This design was run with modified .lib files in place of the original ASAP7 PDK's. Gate delays, capacitances and power were changed (see the excerpt below), so these are not the results of the original ASAP7. The PDK's .lef, .gds and wire RC files are unchanged.

**config.mk**
```make
export PLATFORM = asap7
export DESIGN_NAME = axi_lite_master
export DESIGN_NICKNAME = d
export VERILOG_FILES = /design/src/rtl/mem_bus_pkg.sv /design/src/rtl/axi_lite_wr_track.sv /design/src/rtl/axi_lite_master.sv
export SDC_FILE = /design/constraint.sdc
export NUM_CORES = 1
export LEC_CHECK = 0
export BC_NLDM_LIB_FILES = /design/modified/asap7sc7p5t_AO_RVT_FF_nldm_211120.lib /design/modified/asap7sc7p5t_INVBUF_RVT_FF_nldm_220122.lib /design/modified/asap7sc7p5t_OA_RVT_FF_nldm_211120.lib /design/modified/asap7sc7p5t_SIMPLE_RVT_FF_nldm_211120.lib /design/modified/asap7sc7p5t_SEQ_RVT_FF_nldm_220123.lib
export BUFFER_PORTS_ARGS = -buffer_cell BUFx2_ASAP7_75t_R
export CORE_AREA = 1.2 1.2 22.2 22.4
export CORNER = BC
export CTS_CLUSTER_DIAMETER = 40
export DETAILED_ROUTE_END_ITERATION = 10
export DIE_AREA = 0 0 23.4 23.6
export HOLD_SLACK_MARGIN = 12.0
export PLACE_DENSITY_LB_ADDON = 0.1
export RECOVER_POWER = 50
export REMOVE_ABC_BUFFERS = 1
export SLEW_MARGIN = 30
export SYNTH_ARGS = -nofsm -noshare
export SYNTH_HDL_FRONTEND = slang
export SYNTH_SLANG_ARGS = --single-unit
export TNS_END_PERCENT = 100
```
**constraint.sdc**
```tcl
# times in ps, capacitances in fF
create_clock -name clk -period 2460 [get_ports clk]
set_clock_uncertainty 5 [all_clocks]
set_input_delay 492 -clock clk [delete_from_list [all_inputs] [get_ports clk]]
set_output_delay 492 -clock clk [all_outputs]
set_load 5 [all_outputs]
```
**src/rtl/mem_bus_pkg.sv**
```systemverilog
// Shared definitions for the 128-bit on-chip memory bus: widths, FSM states
// and write-response codes.
package mem_bus_pkg;

  localparam int unsigned ADDR_W = 32;
  localparam int unsigned DATA_W = 128;
  localparam int unsigned STRB_W = DATA_W / 8;

  localparam logic [31:0] WRESP_OKAY = 32'h0;

  typedef enum logic [2:0] {
    IDLE,
    RADDR,
    RDATA,
    WREQ,
    WRESP,
    RESP
  } state_t;

endpackage

```
**src/rtl/axi_lite_wr_track.sv**
```systemverilog
// Write-address / write-data handshake tracker: drives both valids and keeps a
// done flag per channel so the two handshakes may complete in any order.
module axi_lite_wr_track (
  input  logic clk,
  input  logic rst,
  input  logic start,
  input  logic awReady,
  input  logic wReady,
  output logic awValid,
  output logic wValid,
  output logic done
);

  logic awDone;
  logic wDone;
  logic awHs;
  logic wHs;

  assign awHs = awValid & awReady;
  assign wHs  = wValid & wReady;
  // Includes this cycle's handshakes so the FSM can leave on the completing edge.
  assign done = (awDone | awHs) & (wDone | wHs);

  always_ff @(posedge clk or posedge rst) begin
    if (rst) begin
      awValid <= 1'b0;
      wValid  <= 1'b0;
      awDone  <= 1'b0;
      wDone   <= 1'b0;
    end else begin
      if (start) begin
        awValid <= 1'b1;
        wValid  <= 1'b1;
      end else begin
        if (awHs) awValid <= 1'b0;
        if (wHs)  wValid  <= 1'b0;
      end
      if (done) begin
        awDone <= 1'b0;
        wDone  <= 1'b0;
      end else begin
        if (awHs) awDone <= 1'b1;
        if (wHs)  wDone  <= 1'b1;
      end
    end
  end

endmodule

```
**src/rtl/axi_lite_master.sv**
```systemverilog
// Single-outstanding AXI-Lite initiator bridging a request/response port to the SRAM bus.
// Define AXI_MASTER_ALIGN_CHECK_EN to reject non-16-byte-aligned requests without a bus access.
module axi_lite_master
  import mem_bus_pkg::*;
#(
  parameter int unsigned ADDR_W = mem_bus_pkg::ADDR_W,
  parameter int unsigned DATA_W = mem_bus_pkg::DATA_W
) (
  input  logic                clk,
  input  logic                rst,
  input  logic                req_valid,
  output logic                req_ready,
  input  logic                req_write,
  input  logic [ADDR_W-1:0]   req_addr,
  input  logic [DATA_W-1:0]   req_wdata,
  input  logic [DATA_W/8-1:0] req_strb,
  output logic                rsp_valid,
  input  logic                rsp_ready,
  output logic [DATA_W-1:0]   rsp_rdata,
  output logic                rsp_err,
  output logic [ADDR_W-1:0]   readAddr_addr,
  output logic                readAddr_valid,
  input  logic                readAddr_ready,
  input  logic [DATA_W-1:0]   readData_data,
  input  logic                readData_valid,
  output logic                readData_ready,
  output logic [ADDR_W-1:0]   writeAddr_addr,
  output logic                writeAddr_valid,
  input  logic                writeAddr_ready,
  output logic [DATA_W-1:0]   writeData_data,
  output logic [DATA_W/8-1:0] writeData_strb,
  output logic                writeData_valid,
  input  logic                writeData_ready,
  input  logic [31:0]         writeResp_msg,
  input  logic                writeResp_valid,
  output logic                writeResp_ready
);

  state_t state;
  logic   misaligned;
  logic   wrStart;
  logic   wrDone;

`ifdef AXI_MASTER_ALIGN_CHECK_EN
  assign misaligned = |req_addr[3:0];
`else
  assign misaligned = 1'b0;
`endif

  assign req_ready       = (state == IDLE);
  assign readData_ready  = (state == RDATA);
  assign writeResp_ready = (state == WRESP);
  assign wrStart         = req_ready & req_valid & req_write & ~misaligned;

  axi_lite_wr_track u_wrTrack (
    .clk     (clk),
    .rst     (rst),
    .start   (wrStart),
    .awReady (writeAddr_ready),
    .wReady  (writeData_ready),
    .awValid (writeAddr_valid),
    .wValid  (writeData_valid),
    .done    (wrDone)
  );

  always_ff @(posedge clk or posedge rst) begin
    if (rst) begin
      state          <= IDLE;
      readAddr_addr  <= '0;
      readAddr_valid <= 1'b0;
      writeAddr_addr <= '0;
      writeData_data <= '0;
      writeData_strb <= '0;
      rsp_valid      <= 1'b0;
      rsp_rdata      <= '0;
      rsp_err        <= 1'b0;
    end else begin
      case (state)
        IDLE: begin
          if (req_valid) begin
            if (misaligned) begin
              rsp_valid <= 1'b1;
              rsp_err   <= 1'b1;
              rsp_rdata <= '0;
              state     <= RESP;
            end else if (req_write) begin
              writeAddr_addr <= req_addr;
              writeData_data <= req_wdata;
              writeData_strb <= req_strb;
              state          <= WREQ;
            end else begin
              readAddr_addr  <= req_addr;
              readAddr_valid <= 1'b1;
              state          <= RADDR;
            end
          end
        end
        RADDR: begin
          if (readAddr_ready) begin
            readAddr_valid <= 1'b0;
            state          <= RDATA;
          end
        end
        RDATA: begin
          if (readData_valid) begin
            rsp_rdata <= readData_data;
            rsp_err   <= 1'b0;
            rsp_valid <= 1'b1;
            state     <= RESP;
          end
        end
        WREQ: begin
          if (wrDone) state <= WRESP;
        end
        WRESP: begin
          if (writeResp_valid) begin
            rsp_err   <= (writeResp_msg != WRESP_OKAY);
            rsp_rdata <= '0;
            rsp_valid <= 1'b1;
            state     <= RESP;
          end
        end
        RESP: begin
          if (rsp_ready) begin
            rsp_valid <= 1'b0;
            state     <= IDLE;
          end
        end
        default: state <= IDLE;
      endcase
    end
  end

endmodule

```
**asap7_excerpts/config.mk**
```make
# Excerpt of asap7/config.mk
# The design's config.mk overrides what is set with ?=.
export DONT_USE_CELLS          = *x1p*_ASAP7* *xp*_ASAP7*
export DONT_USE_CELLS          += SDF* ICG*
export IO_PLACER_H             ?= M4
export IO_PLACER_V             ?= M5
export PLACE_DENSITY ?= 0.60
export MIN_ROUTING_LAYER       ?= M2
export MIN_CLK_ROUTING_LAYER   ?= M4
export MAX_ROUTING_LAYER       ?= M7
```
**asap7_excerpts/tech.lef**
```lef
# Excerpt of asap7/lef/asap7_tech_1x_201209.lef
LAYER M2
  TYPE ROUTING ;
  DIRECTION HORIZONTAL ;
  WIDTH 0.018 ;
  PITCH 0.045 0.036 ;
END M2
LAYER M3
  TYPE ROUTING ;
  DIRECTION VERTICAL ;
  PITCH 0.036 ;
  WIDTH 0.018 ;
END M3
LAYER M4
  TYPE ROUTING ;
  DIRECTION HORIZONTAL ;
  PITCH 0.048 ;
  WIDTH 0.024 ;
END M4
LAYER M5
  TYPE ROUTING ;
  DIRECTION VERTICAL ;
  PITCH 0.048 ;
  WIDTH 0.024 ;
END M5
LAYER M6
  TYPE ROUTING ;
  DIRECTION HORIZONTAL ;
  PITCH 0.064 ;
  WIDTH 0.032 ;
END M6
LAYER M7
  TYPE ROUTING ;
  DIRECTION VERTICAL ;
  PITCH 0.064 ;
  WIDTH 0.032 ;
  TYPE ROUTING ;
  DIRECTION VERTICAL ;
END M7
# Excerpt of asap7/lef/asap7sc7p5t_28_R_1x_220121a.lef
SITE asap7sc7p5t
  CLASS CORE ;
  SIZE 0.054 BY 0.270 ;
END asap7sc7p5t
```
**asap7_excerpts/setRC.tcl**
```tcl
# Excerpt of asap7/setRC.tcl
# Resistance in kohm and capacitance in fF, per um of wire. Final timing uses extracted values instead.
set_layer_rc -layer M2 -resistance 4.62311E-02 -capacitance 1.84542E-01
set_layer_rc -layer M3 -resistance 3.63251E-02 -capacitance 1.53955E-01
set_layer_rc -layer M4 -resistance 2.03083E-02 -capacitance 1.89434E-01
set_layer_rc -layer M5 -resistance 1.93005E-02 -capacitance 1.71593E-01
set_layer_rc -layer M6 -resistance 1.18619E-02 -capacitance 1.76146E-01
set_layer_rc -layer M7 -resistance 1.25311E-02 -capacitance 1.47030E-01
set_wire_rc -signal -resistance 3.23151E-02 -capacitance 1.73323E-01
set_wire_rc -clock -resistance 5.13971E-02 -capacitance 1.44549E-01
```
**asap7_excerpts/modified/cells.lib**
```liberty
/* modified .lib: these are not the original PDK's values */
/* Excerpt of the modified library that the flow read. Cells: for some kinds of gate, the type with
   the most total area after synthesis (run 1). It also covers part of the worst setup path after
   synthesis (run 1). Some of that path's arcs have their delay table, with only the index points
   near the path's slews and loads. The other tables are samples, cut to their first index points.
   Units and nominal conditions, the same in each file, are given once. Everything else is left out.
   */
/* /design/modified/asap7sc7p5t_AO_RVT_FF_nldm_211120.lib (modified) */
library (asap7sc7p5t_AO_RVT_FF_nldm_211120) {
  delay_model : table_lookup;
  capacitive_load_unit (1,ff);
  leakage_power_unit : "1pW";
  time_unit : "1ps";
  voltage_unit : "1V";
  input_threshold_pct_fall : 50;
  input_threshold_pct_rise : 50;
  nom_voltage : 0.77;
  output_threshold_pct_fall : 50;
  output_threshold_pct_rise : 50;
  slew_lower_threshold_pct_fall : 10;
  slew_lower_threshold_pct_rise : 10;
  slew_upper_threshold_pct_fall : 90;
  slew_upper_threshold_pct_rise : 90;
  lu_table_template (delay_template_7x7_x1) {
    variable_1 : input_net_transition;
    variable_2 : total_output_net_capacitance;
  }
  cell (AO21x2_ASAP7_75t_R) {
    area : 0.10206;
    leakage_power () {
      value : 161.556;
    }
    pin (Y) {
      direction : output;
      function : "(A1 * A2) + (B)";
      max_capacitance : 92.16;
      timing () {
        related_pin : "A1";
        timing_sense : positive_unate;
        timing_type : combinational;
        cell_rise (delay_template_7x7_x1) {
          index_1 ("5, 10, 20");
          index_2 ("1.44, 2.88, 5.76");
          values ( \
            "23.37, 27.3186, 34.1214", \
            "24.8154, 28.7631, 35.5571", \
            "27.5363, 31.4764, 38.2727" \
          );
        }
      }
    }
    pin (A1) {
      direction : input;
      capacitance : 0.681599;
    }
    pin (A2) {
      direction : input;
      capacitance : 0.699114;
    }
    pin (B) {
      direction : input;
      capacitance : 0.699392;
    }
  }
}
/* /design/modified/asap7sc7p5t_INVBUF_RVT_FF_nldm_220122.lib (modified) */
library (asap7sc7p5t_INVBUF_RVT_FF_nldm_211120) {
  lu_table_template (delay_template_7x7_x1) {
    variable_1 : input_net_transition;
    variable_2 : total_output_net_capacitance;
  }
  cell (BUFx12f_ASAP7_75t_R) {
    area : 0.26244;
    leakage_power () {
      value : 626.232;
    }
    pin (Y) {
      direction : output;
      function : "A";
      max_capacitance : 368.64;
    }
    pin (A) {
      direction : input;
      capacitance : 2.10742;
    }
  }
  cell (BUFx3_ASAP7_75t_R) {
    area : 0.08748;
    pin (Y) {
      direction : output;
      function : "A";
      max_capacitance : 92.16;
      timing () {
        related_pin : "A";
        timing_sense : positive_unate;
        timing_type : combinational;
        cell_rise (delay_template_7x7_x1) {
          index_1 ("10, 20");
          index_2 ("1.44, 2.88, 5.76");
          values ( \
            "21.0045, 23.6442, 28.263", \
            "25.3208, 27.992, 32.631" \
          );
        }
      }
    }
    pin (A) {
      direction : input;
      capacitance : 0.561746;
    }
  }
  cell (INVx1_ASAP7_75t_R) {
    area : 0.04374;
    leakage_power () {
      value : 31.9639;
    }
    pin (Y) {
      direction : output;
      function : "!A";
      max_capacitance : 46.08;
    }
    pin (A) {
      direction : input;
      capacitance : 0.74525;
    }
  }
  cell (INVx2_ASAP7_75t_R) {
    area : 0.05832;
    pin (Y) {
      direction : output;
      function : "!A";
      max_capacitance : 92.16;
      timing () {
        related_pin : "A";
        timing_sense : negative_unate;
        timing_type : combinational;
        cell_rise (delay_template_7x7_x1) {
          index_1 ("10, 20");
          index_2 ("1.44, 2.88");
          values ( \
            "10.4833, 14.2439", \
            "13.7924, 18.809" \
          );
        }
        cell_fall (delay_template_7x7_x1) {
          index_1 ("20, 40");
          index_2 ("1.44, 2.88, 5.76");
          values ( \
            "11.7365, 16.4422, 23.6322", \
            "14.7289, 21.0884, 30.6886" \
          );
        }
      }
    }
    pin (A) {
      direction : input;
      capacitance : 1.43929;
    }
  }
}
/* /design/modified/asap7sc7p5t_OA_RVT_FF_nldm_211120.lib (modified) */
library (asap7sc7p5t_OA_RVT_FF_nldm_211120) {
  lu_table_template (delay_template_7x7_x1) {
    variable_1 : input_net_transition;
    variable_2 : total_output_net_capacitance;
  }
  power_lut_template (power_template_7x7_x1) {
    variable_1 : input_transition_time;
    variable_2 : total_output_net_capacitance;
  }
  cell (OA21x2_ASAP7_75t_R) {
    area : 0.10206;
    leakage_power () {
      value : 125.497;
    }
    pin (Y) {
      direction : output;
      function : "(A1 * B) + (A2 * B)";
      max_capacitance : 92.16;
      timing () {
        related_pin : "A1";
        timing_sense : positive_unate;
        timing_type : combinational;
        cell_rise (delay_template_7x7_x1) {
          index_1 ("5, 10");
          index_2 ("1.44, 2.88");
          values ( \
            "18.6205, 21.6333", \
            "20.3604, 23.3739" \
          );
        }
      }
      internal_power () {
        related_pin : "B";
        when : "(!A1 * A2)";
        rise_power (power_template_7x7_x1) {
          index_1 ("5, 10");
          index_2 ("1.44, 2.88");
          values ( \
            "0.234366, 0.245212", \
            "0.227998, 0.238124" \
          );
        }
      }
    }
    pin (A1) {
      direction : input;
      capacitance : 0.488502;
    }
    pin (A2) {
      direction : input;
      capacitance : 0.512307;
    }
    pin (B) {
      direction : input;
      capacitance : 0.502694;
    }
  }
}
/* /design/modified/asap7sc7p5t_SIMPLE_RVT_FF_nldm_211120.lib (modified) */
library (asap7sc7p5t_SIMPLE_RVT_FF_nldm_250407) {
  lu_table_template (delay_template_7x7) {
    variable_1 : input_net_transition;
    variable_2 : total_output_net_capacitance;
  }
  power_lut_template (power_template_7x7) {
    variable_1 : input_transition_time;
    variable_2 : total_output_net_capacitance;
  }
  cell (AND3x1_ASAP7_75t_R) {
    area : 0.08748;
    cell_leakage_power : 65.7719;
    leakage_power () {
      value : 65.7719;
    }
    pin (Y) {
      direction : output;
      function : "(A * B * C)";
      max_capacitance : 46.08;
      timing () {
        related_pin : "A";
        timing_sense : positive_unate;
        timing_type : combinational;
        cell_rise (delay_template_7x7) {
          index_1 ("5, 10, 20");
          index_2 ("0.72, 1.44, 2.88");
          values ( \
            "25.174, 29.2654, 36.2518", \
            "27.1809, 31.2496, 38.2251", \
            "31.1592, 35.2492, 42.2467" \
          );
        }
      }
    }
    pin (A) {
      direction : input;
      capacitance : 0.489991;
    }
    pin (B) {
      direction : input;
      capacitance : 0.459335;
    }
    pin (C) {
      direction : input;
      capacitance : 0.484063;
    }
  }
  cell (NAND2x1_ASAP7_75t_R) {
    area : 0.08748;
    cell_leakage_power : 93.4692;
    leakage_power () {
      value : 93.4692;
    }
    pin (Y) {
      direction : output;
      function : "(!A) + (!B)";
      max_capacitance : 46.08;
      timing () {
        related_pin : "A";
        timing_sense : negative_unate;
        timing_type : combinational;
        cell_rise (delay_template_7x7) {
          index_1 ("5, 10");
          index_2 ("0.72, 1.44, 2.88");
          values ( \
            "9.84877, 12.3916, 17.3346", \
            "11.9304, 14.4884, 19.465" \
          );
        }
      }
      internal_power () {
        related_pin : "B";
        rise_power (power_template_7x7) {
          index_1 ("5, 10");
          index_2 ("0.72, 1.44");
          values ( \
            "0.32892, 0.359616", \
            "0.299994, 0.326626" \
          );
        }
      }
    }
    pin (A) {
      direction : input;
      capacitance : 1.21925;
    }
    pin (B) {
      direction : input;
      capacitance : 1.22102;
    }
  }
  cell (NOR2x1_ASAP7_75t_R) {
    area : 0.08748;
    cell_leakage_power : 49.084;
    leakage_power () {
      value : 49.084;
    }
    pin (Y) {
      direction : output;
      function : "(!A * !B)";
      max_capacitance : 46.08;
      timing () {
        related_pin : "A";
        timing_sense : negative_unate;
        timing_type : combinational;
        cell_rise (delay_template_7x7) {
          index_1 ("5, 10, 20");
          index_2 ("0.72, 1.44, 2.88");
          values ( \
            "9.6102, 12.2858, 17.519", \
            "11.3364, 14.0974, 19.3568", \
            "13.5603, 16.8522, 22.6962" \
          );
        }
      }
    }
    pin (A) {
      direction : input;
      capacitance : 1.06765;
    }
    pin (B) {
      direction : input;
      capacitance : 1.08211;
    }
  }
  cell (OR3x1_ASAP7_75t_R) {
    area : 0.08748;
    pin (Y) {
      direction : output;
      function : "(A) + (B) + (C)";
      max_capacitance : 46.08;
      timing () {
        related_pin : "B";
        timing_sense : positive_unate;
        timing_type : combinational;
        cell_fall (delay_template_7x7) {
          index_1 ("10, 20, 40");
          index_2 ("1.44, 2.88");
          values ( \
            "23.5176, 27.8983", \
            "25.7814, 30.1715", \
            "29.4861, 34.02" \
          );
        }
      }
    }
    pin (A) {
      direction : input;
      capacitance : 0.516419;
    }
    pin (B) {
      direction : input;
      capacitance : 0.484418;
    }
    pin (C) {
      direction : input;
      capacitance : 0.510552;
    }
  }
  cell (OR4x1_ASAP7_75t_R) {
    area : 0.10206;
    cell_leakage_power : 58.7295;
    leakage_power () {
      value : 58.7295;
    }
    pin (Y) {
      direction : output;
      function : "(A) + (B) + (C) + (D)";
      max_capacitance : 46.08;
    }
    pin (A) {
      direction : input;
      capacitance : 0.518975;
    }
    pin (B) {
      direction : input;
      capacitance : 0.48478;
    }
    pin (C) {
      direction : input;
      capacitance : 0.483744;
    }
    pin (D) {
      direction : input;
      capacitance : 0.49805;
    }
  }
  cell (TIEHIx1_ASAP7_75t_R) {
    area : 0.04374;
    cell_leakage_power : 0.726471;
    leakage_power () {
      value : 0.726471;
    }
    pin (H) {
      direction : output;
      function : "1";
    }
  }
}
/* /design/modified/asap7sc7p5t_SEQ_RVT_FF_nldm_220123.lib (modified) */
library (asap7sc7p5t_SEQ_RVT_FF_nldm_220123) {
  lu_table_template (delay_template_7x7) {
    variable_1 : input_net_transition;
    variable_2 : total_output_net_capacitance;
  }
  power_lut_template (passive_power_template_7x1) {
    variable_1 : input_transition_time;
  }
  cell (DFFASRHQNx1_ASAP7_75t_R) {
    area : 0.37908;
    leakage_power () {
      value : 261.219;
    }
    pin (QN) {
      direction : output;
      function : "IQN";
      max_capacitance : 46.08;
      timing () {
        related_pin : "CLK";
        timing_sense : non_unate;
        timing_type : rising_edge;
        cell_rise (delay_template_7x7) {
          index_1 ("5, 10");
          index_2 ("0.72, 1.44, 2.88");
          values ( \
            "40.2689, 44.1186, 50.4729", \
            "41.9203, 45.7811, 52.1384" \
          );
        }
      }
    }
    pin (CLK) {
      direction : input;
      capacitance : 0.573593;
      internal_power () {
        when : "(!D * !RESETN * !SETN * !QN)";
        rise_power (passive_power_template_7x1) {
          index_1 ("5, 10");
          values ( \
            "0.42816, 0.421965" \
          );
        }
      }
    }
    pin (D) {
      direction : input;
      capacitance : 0.710709;
    }
    pin (RESETN) {
      direction : input;
      capacitance : 0.915316;
    }
    pin (SETN) {
      direction : input;
      capacitance : 1.32748;
    }
    ff (IQN,IQNN) {
      clear : "!SETN";
      clocked_on : "CLK";
      next_state : "!D";
      preset : "!RESETN";
    }
  }
}
```
The following results are with the modified .lib, not the original.
---- The excerpt's cells in the synthesized netlist (run 1) ----
instances and area
  library cell                   number  total area (µm²)
  DFFASRHQNx1                    346     131.162
  OA21x2                         220     22.453
  NAND2x1                        209     18.283
  INVx1                          349     15.265
  AO21x2                         120     12.247
  AND3x1                         134     11.722
  BUFx12f                        12      3.149
  BUFx3                          27      2.362
  OR4x1                          9       0.919
  OR3x1                          5       0.437
  NOR2x1                         2       0.175
  INVx2                          2       0.117
  TIEHIx1                        1       0.044
  types not in the excerpt (12)  82      7.902
  all cells                      1,518   226.238

---- Worst setup path after synthesis (run 1), arc by arc ----
OpenSTA, ideal clock, no wires.
start of the path
  path type ............................... register to output
  launch clock arrival .................... 0.0 ps
arc by arc
  library cell  timing arc  transitions   input transition (ps)  load (fF)  arc delay (ps)  output arrival (ps)
  DFFASRHQNx1   CLK to QN   rise to rise  0.0                    1.91       44.5            44.5
  INVx2         A to Y      rise to fall  23.3                   5.30       23.6            68.1
  OR3x1         B to Y      fall to fall  29.7                   2.80       31.8            99.9
  INVx2         A to Y      fall to rise  19.5                   1.50       13.8            113.7
  BUFx3         A to Y      rise to rise  16.2                   4.82       29.5            143.2
  BUFx2         A to Y      rise to rise  20.8                   9.36       45.6            188.8
at the end point
  data arrival time ....................... 188.8 ps
  required time ........................... 1,963.0 ps
  setup slack ............................. 1,774.2 ps

The following results are with the modified .lib, not the original.
==> results_tabular.tex, run 1 <==
\begin{tabular}{lr}
\hline
Metric & Value \\
\hline
\multicolumn{2}{l}{\textbf{Run status}} \\
Result of the run & finished clean \\
\multicolumn{2}{l}{\textbf{Worst setup path}} \\
Largest incremental delay on the critical path & 153 ps \\
Worst reg2reg setup slack & 1483 ps \\
Max FO, Critical Path & 50 \\
CP Class & in2reg \\
Endpoint of the most critical register-to-register path & writeData\_data[93] \\
Type of element launching the critical path & input port \\
Depth of the worst register-to-register path & 12 \\
Launching point of the worst reg2reg path & state[0] \\
Critical Path, Cell by Cell & BUFx2, INVx1, OR4x1, BUFx2, BUFx2, BUFx2, BUFx6f, BUFx16f, BUFx16f, BUFx3, BUFx16f, NAND2x1, OA21x2 \\
Cell occurring most often along the worst timing path & BUFx2\_ASAP7\_75t\_R \\
Data required time at the worst endpoint & 2562 ps \\
Slowest cell on the critical path & BUFx2\_ASAP7\_75t\_R \\
Crit path arrival time & 1366 ps \\
Critical path capture point type & flop \\
\multicolumn{2}{l}{\textbf{Flow run}} \\
Max-cap viol count & 0 \\
\multicolumn{2}{l}{\textbf{Min path}} \\
Worst min-delay path class & reg2reg \\
Cells on Worst Hold Path & 2 \\
Hold worst-path end & writeData\_data[43] \\
Launch point of the worst hold path & writeData\_data[43] \\
\multicolumn{2}{l}{\textbf{Timing}} \\
Period utilization & 51.37\% \\
Setup\_tns & 0 ps \\
Number of hold violations in the final report & 0 \\
Setup violation total in the final timing report & 0 \\
Final slew viol count & 0 \\
Minimum clock period & 1264 ps \\
RSZ-0062 raised after global routing & no \\
Tightest Pin Transition & 287.1 ps \\
Worst path setup slack after routing & 1196 ps \\
Upper clock frequency limit & 0.7914 GHz \\
Remaining max-slew budget at the tightest pin & 10.29\% \\
\multicolumn{2}{l}{\textbf{Logic synthesis}} \\
Number of storage elements in the synthesis netlist & 346 \\
Post-synthesis average cell area & 0.1490 µm² \\
Count of mapped cells out of synthesis & 1518 \\
FFs w/ async S/R, synth & 100.0\% \\
Number of warnings printed during yosys synthesis & 1 \\
Number of different library cells in the post-synthesis netlist & 25 \\
Flip-flop cell with the highest count after synthesis & DFFASRHQNx1\_ASAP7\_75t\_R \\
Share of the yosys chip area belonging to registers & 57.98\% \\
Netlist Area Pre-Place & 226.2 µm² \\
\multicolumn{2}{l}{\textbf{CTS}} \\
Clk Tree Root Cell & BUFx4\_ASAP7\_75t\_R \\
Number of hold buffers added after CTS & 0 \\
PostCTS Resize Cnt & 0 \\
Buffer count from post-CTS setup fixing & 0 \\
CTS max path bufs & 3 \\
Worst-path clk slew & 18 ps \\
TritonCTS Buffers & 50 \\
CTS tree & done \\
Number of clock sinks & 346 \\
Latest clock arrival within the worst-skew pair & 126 ps \\
H-tree Lvls & 2 \\
\multicolumn{2}{l}{\textbf{Route}} \\
Post-route ant nets & 0 \\
Final Routed Wirelength & 6451 µm \\
DRC Markers & 0 \\
Router iterations before antenna repair & 4 \\
Violation count after the first detailed-routing iteration & 543 \\
Count of vias placed by the detailed router & 17650 \\
Per-cell via count in the routed design & 6.475 \\
Wirelength per Cell & 2.366 µm \\
\multicolumn{2}{l}{\textbf{Global route}} \\
Global router's overall resource usage & 13.55\% \\
First-pass GRT wire length & 9514 µm \\
Total gr overflow & 0 \\
Maximum number of pins on one net before global-route repair & 113 \\
Vias in the first global route & 16390 \\
\multicolumn{2}{l}{\textbf{Placement}} \\
Area after DPL & 290.3 µm² \\
Pre-CTS WS & 1409 ps \\
DP Wirelength & 5012 µm \\
Final GP Congestion & 0.5696 \\
Placed cell count & 2635 \\
Number of buffer cells added on primary ports & 689 \\
\multicolumn{2}{l}{\textbf{Power and ir drop}} \\
Total power divided by cell area & 4942 nW/µm² \\
Worst vdd ir & 2.162 mV \\
Static Leakage & 190.5 nW \\
\multicolumn{2}{l}{\textbf{Final layout}} \\
Non-filler cells in the finished layout & 2726 \\
Filler cell count & 2297 \\
Final core utilization & 69.66\% \\
Leading cell type in the layout, fill and taps excluded & BUFx2\_ASAP7\_75t\_R \\
Fraction of final layout cells sized beyond drive strength 1 & 44.71\% \\
Post-route cell area & 303.4 µm² \\
Top library cells by usage in the layout, fill and taps aside & 709 x BUFx2\_ASAP7\_75t\_R, 349 x INVx1\_ASAP7\_75t\_R, 346 x DFFASRHQNx1\_ASAP7\_75t\_R, 346 x TIEHIx1\_ASAP7\_75t\_R, 220 x OA21x2\_ASAP7\_75t\_R \\
Final Net Count & 2891 \\
Post-synthesis to final-layout area growth & 34.12\% \\
Antenna diode count & 0 \\
\multicolumn{2}{l}{\textbf{Floorplanning}} \\
Placeable core region & 435.6 µm² \\
\# rows & 77 \\
Die height & 23.60 µm \\
Area of the die & 552.2 µm² \\
Die X & 23.40 µm \\
Total I/O pin count & 690 \\
Starting density of the core & 51.94\% \\
\hline
\end{tabular}
==> state kept, by name, summed over array words and instances (netlist names) <==
signal	count
u_wrTrack.wValid	1
u_wrTrack.awDone	1
readAddr_addr	32
state	3
writeAddr_addr	32
rsp_err	1
u_wrTrack.wDone	1
writeData_data	128
u_wrTrack.awValid	1
readAddr_valid	1
writeData_strb	16
rsp_valid	1
rsp_rdata	128
==> Yosys cell counts, types with 2 or more instances <==
library cell,n,area (µm²)
AO21x2_ASAP7_75t_R,120,12.25
NAND2x1_ASAP7_75t_R,209,18.28
BUFx12f_ASAP7_75t_R,12,3.149
BUFx6f_ASAP7_75t_R,15,2.187
INVx2_ASAP7_75t_R,2,0.1166
OAI21x1_ASAP7_75t_R,2,0.2333
AO21x1_ASAP7_75t_R,11,0.9623
AO32x1_ASAP7_75t_R,3,0.3499
DFFASRHQNx1_ASAP7_75t_R,346,131.2
NOR2x1_ASAP7_75t_R,2,0.1750
AND3x1_ASAP7_75t_R,134,11.72
AND2x2_ASAP7_75t_R,4,0.3499
OR4x1_ASAP7_75t_R,9,0.9185
INVx1_ASAP7_75t_R,349,15.27
OR5x1_ASAP7_75t_R,4,0.4666
OA21x2_ASAP7_75t_R,220,22.45
BUFx2_ASAP7_75t_R,38,2.770
OR3x1_ASAP7_75t_R,5,0.4374
BUFx3_ASAP7_75t_R,27,2.362
==> logic make-up (layout without fill, tap and decap cells) <==
group                  Yosys count  after routing  synth area share (%)
AOI/OAI and AO/OA              359            359                 16.19
buffers and inverters          445           1154                 11.52
DFF                            346            346                 57.98
other                            1            346               0.01933
and+or+nand+nor                367            367                 14.30
==> power breakdown <==
group	internal, mW	switching [mW]	total, mW
sequential	0.444	0.0653	0.510
clock	0.221	0.0802	0.301
combinational	0.344	0.344	0.689
total	1.01	0.490	1.50
==> metrics by stage <==
step	hold slack [ps]	total power, mW
after floorplan	47.68	1.044
after global placement	50.82	1.188
after detailed placement	50.94	1.202
after CTS	51.63	1.499
after global routing	52.29	1.536
final	51.67	1.500
==> how the worst max path moves through the flow <==
| stage | from | to |
|---|---|---|
| 2_1_floorplan | rst | readAddr_addr[0] |
| 3_3_place_gp | req_valid | writeData_data[109] |
| 3_5_place_dp | req_valid | writeData_data[72] |
| 4_1_cts | req_valid | writeData_data[72] |
| 5_1_grt | req_valid | writeData_data[16] |
| 6_report | req_valid | writeData_data[93] |
==> critical path, delay by kind of cell <==
kind	cells	cell delay [ps]
buffers and inverters	10	686
AOI/OAI and AO/OA	1	21
and+or+nand+nor	2	108
==> layout make-up <==
cell class              count  area, µm²  area share (%)
well taps                 154      4.491           1.480
clock inverters             1    0.05832         0.01922
tie cells                 346      15.13           4.988
multi-input cells         726      68.98           22.73
clock buffers              78      12.87           4.243
repair buffers            723      55.24           18.21
inverters                 352      15.48           5.103
flip-flops and latches    346      131.2           43.23
==> per-layer routing <==
metal / routed length (µm) / GRT usage, %
M5: 604 / 7.190
M3: 2656 / 23.30
M7: 0 / 0
M6: 2 / 0
M4: 1324 / 10.48
M2: 1863 / 27.27
No activity file was read; power rests on OpenSTA's default activity.
==> run 2, diff against run 1 <==
- CORE_AREA: 1.2 1.2 22.2 22.4 -> unset
- CORE_ASPECT_RATIO: unset -> 1.25
- CORE_MARGIN: unset -> 1.2
- CORE_UTILIZATION: unset -> 51
- DIE_AREA: 0 0 23.4 23.6 -> unset
- clock period: 2460 -> 1180 ps (I/O delays scaled with it)
The following results are with the modified .lib, not the original.
==> run 2 against run 1 <==
Compared with the run above: the run now ends with max-slew violations unresolved; combinational power rose by 110%; clock-buffer cell count fell by 49; clock power rose by 57%; via count fell by 0.82%; critical path depth fell by 6; routed wire length fell by 1.6%; cell area fell by 2.2%; largest cell class unchanged.
==> results_tabular.tex, run 2 (synthesis gave the netlist of run 1 again) <==
\begin{tabular}{lr}
\hline
Metric & Value \\
\hline
\multicolumn{2}{l}{\textbf{Run status}} \\
Result of the run & complete, but fails checks \\
Violated checks & max-slew violations \\
\multicolumn{2}{l}{\textbf{Worst setup path}} \\
Critical Path, Cell by Cell & BUFx2, INVx1, OR4x1, BUFx2, BUFx6f, NAND2x1, OA21x2 \\
Largest incremental delay on the critical path & 225 ps (+72 ps) \\
Launching point of the worst reg2reg path & state[0] \\
Cell occurring most often along the worst timing path & BUFx2\_ASAP7\_75t\_R \\
Slowest cell on the critical path & BUFx2\_ASAP7\_75t\_R \\
Depth of the worst register-to-register path & 6 (-6) \\
CP Class & in2reg \\
Critical path capture point type & flop \\
Max FO, Critical Path & 92 (+84\%) \\
Crit path arrival time & 885 ps (-480 ps) \\
Type of element launching the critical path & input port \\
Family of cells with the greatest summed delay on the critical path & buffers and inverters \\
Worst setup path start & req\_valid \\
Worst reg2reg setup slack & 430 ps (-1053 ps) \\
Endpoint of the worst setup timing path & writeData\_data[18] \\
Data required time at the worst endpoint & 1265 ps (-1297 ps) \\
Endpoint of the most critical register-to-register path & writeData\_data[18] \\
Number of stages on the worst setup path & 7 (-6) \\
Buffer and inverter count on the worst path & 4 (-6) \\
\multicolumn{2}{l}{\textbf{CTS}} \\
H-tree Lvls & 1 (-1) \\
PostCTS Resize Cnt & 0 (unchanged) \\
CTS tree & done \\
Number of clock sinks & 346 (unchanged) \\
Latest clock arrival within the worst-skew pair & 109 ps (-18 ps) \\
TritonCTS Buffers & 21 (-58\%) \\
Worst-path clk slew & 20 ps (+2 ps) \\
Buffer count from post-CTS setup fixing & 0 (unchanged) \\
Clk Tree Root Cell & BUFx8\_ASAP7\_75t\_R \\
CTS max path bufs & 3 (unchanged) \\
Number of hold buffers added after CTS & 0 (unchanged) \\
\multicolumn{2}{l}{\textbf{Timing}} \\
RSZ-0062 raised after global routing & no \\
Final slew viol count & 279 (+279) \\
Period utilization & 67.81\% \\
Worst path setup slack after routing & 379.9 ps (-816.5 ps) \\
Setup\_tns & 0 ps (unchanged) \\
Tightest Pin Transition & 457.6 ps (+170.5 ps) \\
Number of hold violations in the final report & 0 (unchanged) \\
Setup violation total in the final timing report & 0 (unchanged) \\
Minimum clock period & 800.1 ps \\
Upper clock frequency limit & 1.250 GHz \\
Remaining max-slew budget at the tightest pin & -42.99\% (-53 points) \\
\multicolumn{2}{l}{\textbf{Route}} \\
DRC Markers & 0 (unchanged) \\
Post-route ant nets & 0 (unchanged) \\
Wire length on M3 & 2627 µm (-1.1\%) \\
Sum of M4 wire segment lengths after detailed routing & 1286 µm (-2.9\%) \\
Violation count after the first detailed-routing iteration & 382 (-30\%) \\
Final Routed Wirelength & 6348 µm (-1.6\%) \\
Wirelength per Cell & 2.359 µm (-0.32\%) \\
Routed length on M2 & 1919 µm (+3.0\%) \\
Per-cell via count in the routed design & 6.505 (+0.47\%) \\
Count of vias placed by the detailed router & 17505 (-0.82\%) \\
Router iterations before antenna repair & 5 (+1) \\
\multicolumn{2}{l}{\textbf{Power and ir drop}} \\
Total power divided by cell area & 9950 nW/µm² (+100\%) \\
Fraction of power consumed by sequential logic & 35.9\% (+1.9 points) \\
Static Leakage & 182.0 nW (-4.5\%) \\
Overall power consumption & 2.954 mW (+97\%) \\
Switching part of the total & 34.41\% (+1.8 points) \\
P\_sw & 1.016 mW (+110\%) \\
Worst vdd ir & 2.726 mV (+26\%) \\
Combinational Power Share & 48.1\% (+2.2 points) \\
Clock power frac & 16.0\% (-4.1 points) \\
Internal Dissipation & 1.937 mW (+92\%) \\
\multicolumn{2}{l}{\textbf{Global route}} \\
Total gr overflow & 0 (unchanged) \\
Maximum number of pins on one net before global-route repair & 118 (+4.4\%) \\
Vias in the first global route & 15940 (-2.7\%) \\
First-pass GRT wire length & 9304 µm (-2.2\%) \\
Global router's overall resource usage & 13.29\% (-0.26 points) \\
\multicolumn{2}{l}{\textbf{Final layout}} \\
Fraction of final layout cells sized beyond drive strength 1 & 43.55\% (-1.2 points) \\
Antenna diode count & 0 (unchanged) \\
Final core utilization & 68.03\% (-1.6 points) \\
Leading cell type in the layout, fill and taps excluded & BUFx2\_ASAP7\_75t\_R \\
Filler cell count & 2379 (+3.6\%) \\
Top library cells by usage in the layout, fill and taps aside & 707 x BUFx2\_ASAP7\_75t\_R, 349 x INVx1\_ASAP7\_75t\_R, 346 x DFFASRHQNx1\_ASAP7\_75t\_R, 346 x TIEHIx1\_ASAP7\_75t\_R, 220 x OA21x2\_ASAP7\_75t\_R \\
Post-synthesis to final-layout area growth & 31.22\% \\
Register cell area after layout & 131.2 µm² (unchanged) \\
Area of the multi-input gates & 68.98 µm² (unchanged) \\
Final Net Count & 2852 (-1.3\%) \\
Registers with the most flip-flops & rsp\_rdata: 128 flops, writeData\_data: 128 flops \\
\multicolumn{2}{l}{\textbf{Floorplanning}} \\
\# rows & 86 (+12\%) \\
Die height & 25.95 µm (+9.9\%) \\
Placeable core region & 436.4 µm² (+0.17\%) \\
Area of the die & 551.1 µm² (-0.21\%) \\
Total I/O pin count & 690 (unchanged) \\
Die X & 21.24 µm (-9.2\%) \\
Starting density of the core & 51.85\% (-0.090 points) \\
\multicolumn{2}{l}{\textbf{Placement}} \\
Number of buffer cells added on primary ports & 689 (unchanged) \\
Pre-CTS WS & 514.5 ps (-894.7 ps) \\
DP Wirelength & 4953 µm (-1.2\%) \\
Final GP Congestion & 0.6090 (+6.9\%) \\
\multicolumn{2}{l}{\textbf{Flow run}} \\
Max-cap viol count & 0 (unchanged) \\
\multicolumn{2}{l}{\textbf{Min path}} \\
Worst min-delay path class & reg2reg \\
Launch point of the worst hold path & writeData\_data[36] \\
\hline
\end{tabular}
## run 2: cell count changes in the layout (fill, tap and decap cells not counted), sizes merged
cell | previous run | this run
INV | 353 | 359
BUF | 801 | 742
## run 2: power groups by stage
stage	logic, mW	clock network (mW)	registers (mW)
final	1.42	0.472	1.06
after detailed placement	1.41	0	1.08
after floorplan	1.08	0	1.10
after CTS	1.42	0.474	1.06
after global routing	1.47	0.487	1.07
after global placement	1.40	0	1.07
## run 2: worst min-delay path by stage
stage	end	cells past startpoint	slack, ps
floorplan	readAddr_valid	1	48
finish	writeData_data[36]	2	51
CTS	readAddr_addr[7]	2	51
detailed placement	writeData_data[51]	2	51
global placement	u_wrTrack.awDone	2	51
global route	writeData_data[116]	2	53
## run 2: per-layer routing
metal | global-route usage (%) | up-vias | share of wire [%]
M1 | - | 6285 | -
M3 | 23.01 | 1703 | 41
M4 | 9.677 | 383 | 20
M6 | 0 | 0 | 0
M5 | 6.056 | 2 | 8.1
M2 | 28.04 | 9132 | 30
M7 | 0 | - | 0
## run 2: cell type report
class	count	share of cell area (%)
timing repair buffer	713	17.77
tie	346	5.098
multi-input combinational	726	23.24
inverter	352	5.216
clock inverter	7	0.1719
tap	172	1.690
clock buffer	29	2.632
sequential	346	44.18
## run 2: stage by stage
| stage | cell area (µm²) | cells | hold WS, ps |
|---|---|---|---|
| global placement | 287.5 | 2643 | 50.68 |
| global route | 296.9 | 2691 | 52.79 |
| floorplan | 230.7 | 1770 | 47.68 |
| detailed placement | 288.7 | 2647 | 51.07 |
| CTS | 297.1 | 2683 | 51.42 |
| finish | 296.9 | 2691 | 51.32 |
## run 2: tightest hold or removal path, cell delays in order, from the launching register on
cell	delay, ps
DFFASRHQNx1_ASAP7_75t_R	48
NAND2x1_ASAP7_75t_R	9
OA21x2_ASAP7_75t_R	15
==> run 3, diff against run 2 <==
- CORE_UTILIZATION: 51 -> 46
- clock period: 1180 -> 670 ps (I/O delays scaled with it)
The following results are with the modified .lib, not the original.
==> run 3 against run 2 <==
Compared with the run above: the run ends with max-capacitance violations, max-slew violations unresolved; hold slack got worse by 13 ps; routed wire length about the same; clock-buffer cell count unchanged; sequential power increased by 76%; critical path depth decreased by 3; clock power increased by 78%; combinational power increased by 76%; core utilization decreased by 6.8 points; total power increased by 76%; die area increased by 9.7%; setup slack got worse by 240 ps; via count decreased by 0.35%; critical path type is now reg2out.
==> results_tabular.tex, run 3 (synthesis gave the netlist of run 1 again) <==
\begin{tabular}{lr}
\hline
Metric & Value \\
\hline
\multicolumn{2}{l}{\textbf{CTS}} \\
Number of clock sinks & 346 (unchanged) \\
Worst-path clk slew & 22 ps (+2 ps) \\
CTS tree & done \\
CTS max path bufs & 3 (unchanged) \\
Buffer count from post-CTS setup fixing & 0 (unchanged) \\
TritonCTS Buffers & 21 (unchanged) \\
PostCTS Resize Cnt & 0 (unchanged) \\
H-tree Lvls & 1 (unchanged) \\
Clk Tree Root Cell & BUFx8\_ASAP7\_75t\_R \\
Latest clock arrival within the worst-skew pair & 109 ps (about the same) \\
Number of hold buffers added after CTS & 0 (unchanged) \\
\multicolumn{2}{l}{\textbf{Placement}} \\
Placed cell count & 2660 (+0.49\%) \\
DP Wirelength & 4963 µm (+0.22\%) \\
Number of buffer cells added on primary ports & 689 (unchanged) \\
Pre-CTS WS & 217.4 ps (-297.1 ps) \\
Final GP Congestion & 0.5916 (-2.9\%) \\
\multicolumn{2}{l}{\textbf{Worst setup path}} \\
Launching point of the worst reg2reg path & state[0] \\
Type of element launching the critical path & flop \\
Crit path arrival time & 388 ps (-498 ps) \\
Depth of the worst register-to-register path & 5 (-1) \\
Worst reg2reg setup slack & 183 ps (-248 ps) \\
Data required time at the worst endpoint & 531 ps (-734 ps) \\
Critical path capture point type & output port \\
Largest incremental delay on the critical path & 71 ps (-154 ps) \\
Critical Path, Cell by Cell & INVx1, OR3x1, INVx3, BUFx2 \\
CP Class & reg2out \\
Endpoint of the most critical register-to-register path & writeData\_data[39] \\
Max FO, Critical Path & 34 (-63\%) \\
Slowest cell on the critical path & DFFASRHQNx1\_ASAP7\_75t\_R \\
\multicolumn{2}{l}{\textbf{Global route}} \\
Global router's overall resource usage & 12.09\% (-1.2 points) \\
First-pass GRT wire length & 9374 µm (+0.75\%) \\
Vias in the first global route & 15734 (-1.3\%) \\
Maximum number of pins on one net before global-route repair & 102 (-14\%) \\
Total gr overflow & 0 (unchanged) \\
\multicolumn{2}{l}{\textbf{Floorplanning}} \\
Placeable core region & 485.6 µm² (+11\%) \\
Die X & 22.24 µm (+4.7\%) \\
Die height & 27.19 µm (+4.8\%) \\
\# rows & 91 (+5.8\%) \\
Starting density of the core & 46.59\% (-5.3 points) \\
Area of the die & 604.7 µm² (+9.7\%) \\
Total I/O pin count & 690 (unchanged) \\
\multicolumn{2}{l}{\textbf{Route}} \\
Violation count after the first detailed-routing iteration & 342 (-10\%) \\
Per-cell via count in the routed design & 6.465 (-0.61\%) \\
Router iterations before antenna repair & 4 (-1) \\
Post-route ant nets & 0 (unchanged) \\
Final Routed Wirelength & 6346 µm (about the same) \\
DRC Markers & 0 (unchanged) \\
Count of vias placed by the detailed router & 17443 (-0.35\%) \\
Wirelength per Cell & 2.352 µm (-0.29\%) \\
\multicolumn{2}{l}{\textbf{Flow run}} \\
Max-cap viol count & 1 (+1) \\
\multicolumn{2}{l}{\textbf{Timing}} \\
Final slew viol count & 119 (-57\%) \\
Hold WS & 38.55 ps (-12.78 ps) \\
Worst path setup slack after routing & 143.3 ps (-236.6 ps) \\
Setup violation total in the final timing report & 0 (unchanged) \\
Remaining max-slew budget at the tightest pin & -17.94\% (+25 points) \\
Upper clock frequency limit & 1.899 GHz \\
RSZ-0062 raised after global routing & no \\
Tightest Pin Transition & 377.4 ps (-80.16 ps) \\
Period utilization & 78.61\% \\
Minimum clock period & 526.7 ps \\
Number of hold violations in the final report & 0 (unchanged) \\
\multicolumn{2}{l}{\textbf{Final layout}} \\
Final core utilization & 61.24\% (-6.8 points) \\
Area of the multi-input gates & 68.98 µm² (unchanged) \\
Post-synthesis to final-layout area growth & 31.44\% \\
Filler cell count & 2663 (+12\%) \\
Leading cell type in the layout, fill and taps excluded & BUFx2\_ASAP7\_75t\_R \\
Top library cells by usage in the layout, fill and taps aside & 700 x BUFx2\_ASAP7\_75t\_R, 350 x INVx1\_ASAP7\_75t\_R, 346 x DFFASRHQNx1\_ASAP7\_75t\_R, 346 x TIEHIx1\_ASAP7\_75t\_R, 220 x OA21x2\_ASAP7\_75t\_R \\
Final Net Count & 2851 (-0.035\%) \\
Registers with the most flip-flops & rsp\_rdata: 128 flops, writeData\_data: 128 flops \\
Non-filler cells in the finished layout & 2698 (+0.26\%) \\
Fraction of final layout cells sized beyond drive strength 1 & 43.44\% (-0.11 points) \\
Register cell area after layout & 131.2 µm² (unchanged) \\
Antenna diode count & 0 (unchanged) \\
\multicolumn{2}{l}{\textbf{Min path}} \\
Hold worst-path end & writeData\_data[115] \\
Cells on Worst Hold Path & 2 (unchanged) \\
Launch point of the worst hold path & req\_wdata[115] \\
Worst min-delay path class & in2reg \\
\multicolumn{2}{l}{\textbf{Power and ir drop}} \\
Overall power consumption & 5.211 mW (+76\%) \\
Static Leakage & 182.7 nW (+0.40\%) \\
Worst vdd ir & 4.826 mV (+77\%) \\
Total power divided by cell area & 17520 nW/µm² (+76\%) \\
\multicolumn{2}{l}{\textbf{Run status}} \\
Violated checks & max-capacitance violations, max-slew violations \\
Result of the run & complete, but fails checks \\
\hline
\end{tabular}
## run 3: power by group
part           switching, mW  total, mW  internal (mW)
combinational           1.26       2.50           1.24
clock                  0.285      0.841          0.556
sequential             0.236       1.87           1.63
total                   1.78       5.21           3.43
## run 3: area by class of cell
cell class	instances	area share, %
clock buffer	29	2.706
clock inverter	5	0.1079
inverter	352	5.202
multi-input combinational	726	23.20
sequential	346	44.11
tap	182	1.785
tie	346	5.089
timing repair buffer	712	17.81
## run 3: how the worst max path moves through the flow
stage               slack [ps]            start  depth (start not counted)          endpoint
floorplan                 -732              rst                          1  readAddr_addr[0]
global placement           220  writeResp_valid                          6     rsp_rdata[39]
detailed placement         217  writeResp_valid                          6     rsp_rdata[44]
CTS                        118         state[0]                          4    readData_ready
global route               126         state[0]                          4    readData_ready
finish                     143         state[0]                          4    readData_ready
## run 3: worst max-delay path, delay by kind of cell (launching register included)
family | cells | cell delay, ps
buffers and inverters | 3 | 155
DFF | 1 | 71
and+or+nand+nor | 1 | 42
## run 3: routing by layer
layer  vias to the layer above  global-route usage, %  routed length (µm)
M1                        6281                      -                   -
M2                        9298                  26.82                2092
M3                        1503                  20.81                2591
M4                         353                  8.410                1220
M5                           6                  4.528                 440
M6                           2                      0                   0
M7                           -                      0                   1
## run 3: per-stage QoR
step                setup TNS, ps  cell area, µm²
floorplan                 -334653           230.7
global placement                0           288.7
detailed placement              0           288.7
CTS                             0           297.0
global route                    0           297.4
finish                          0           297.4
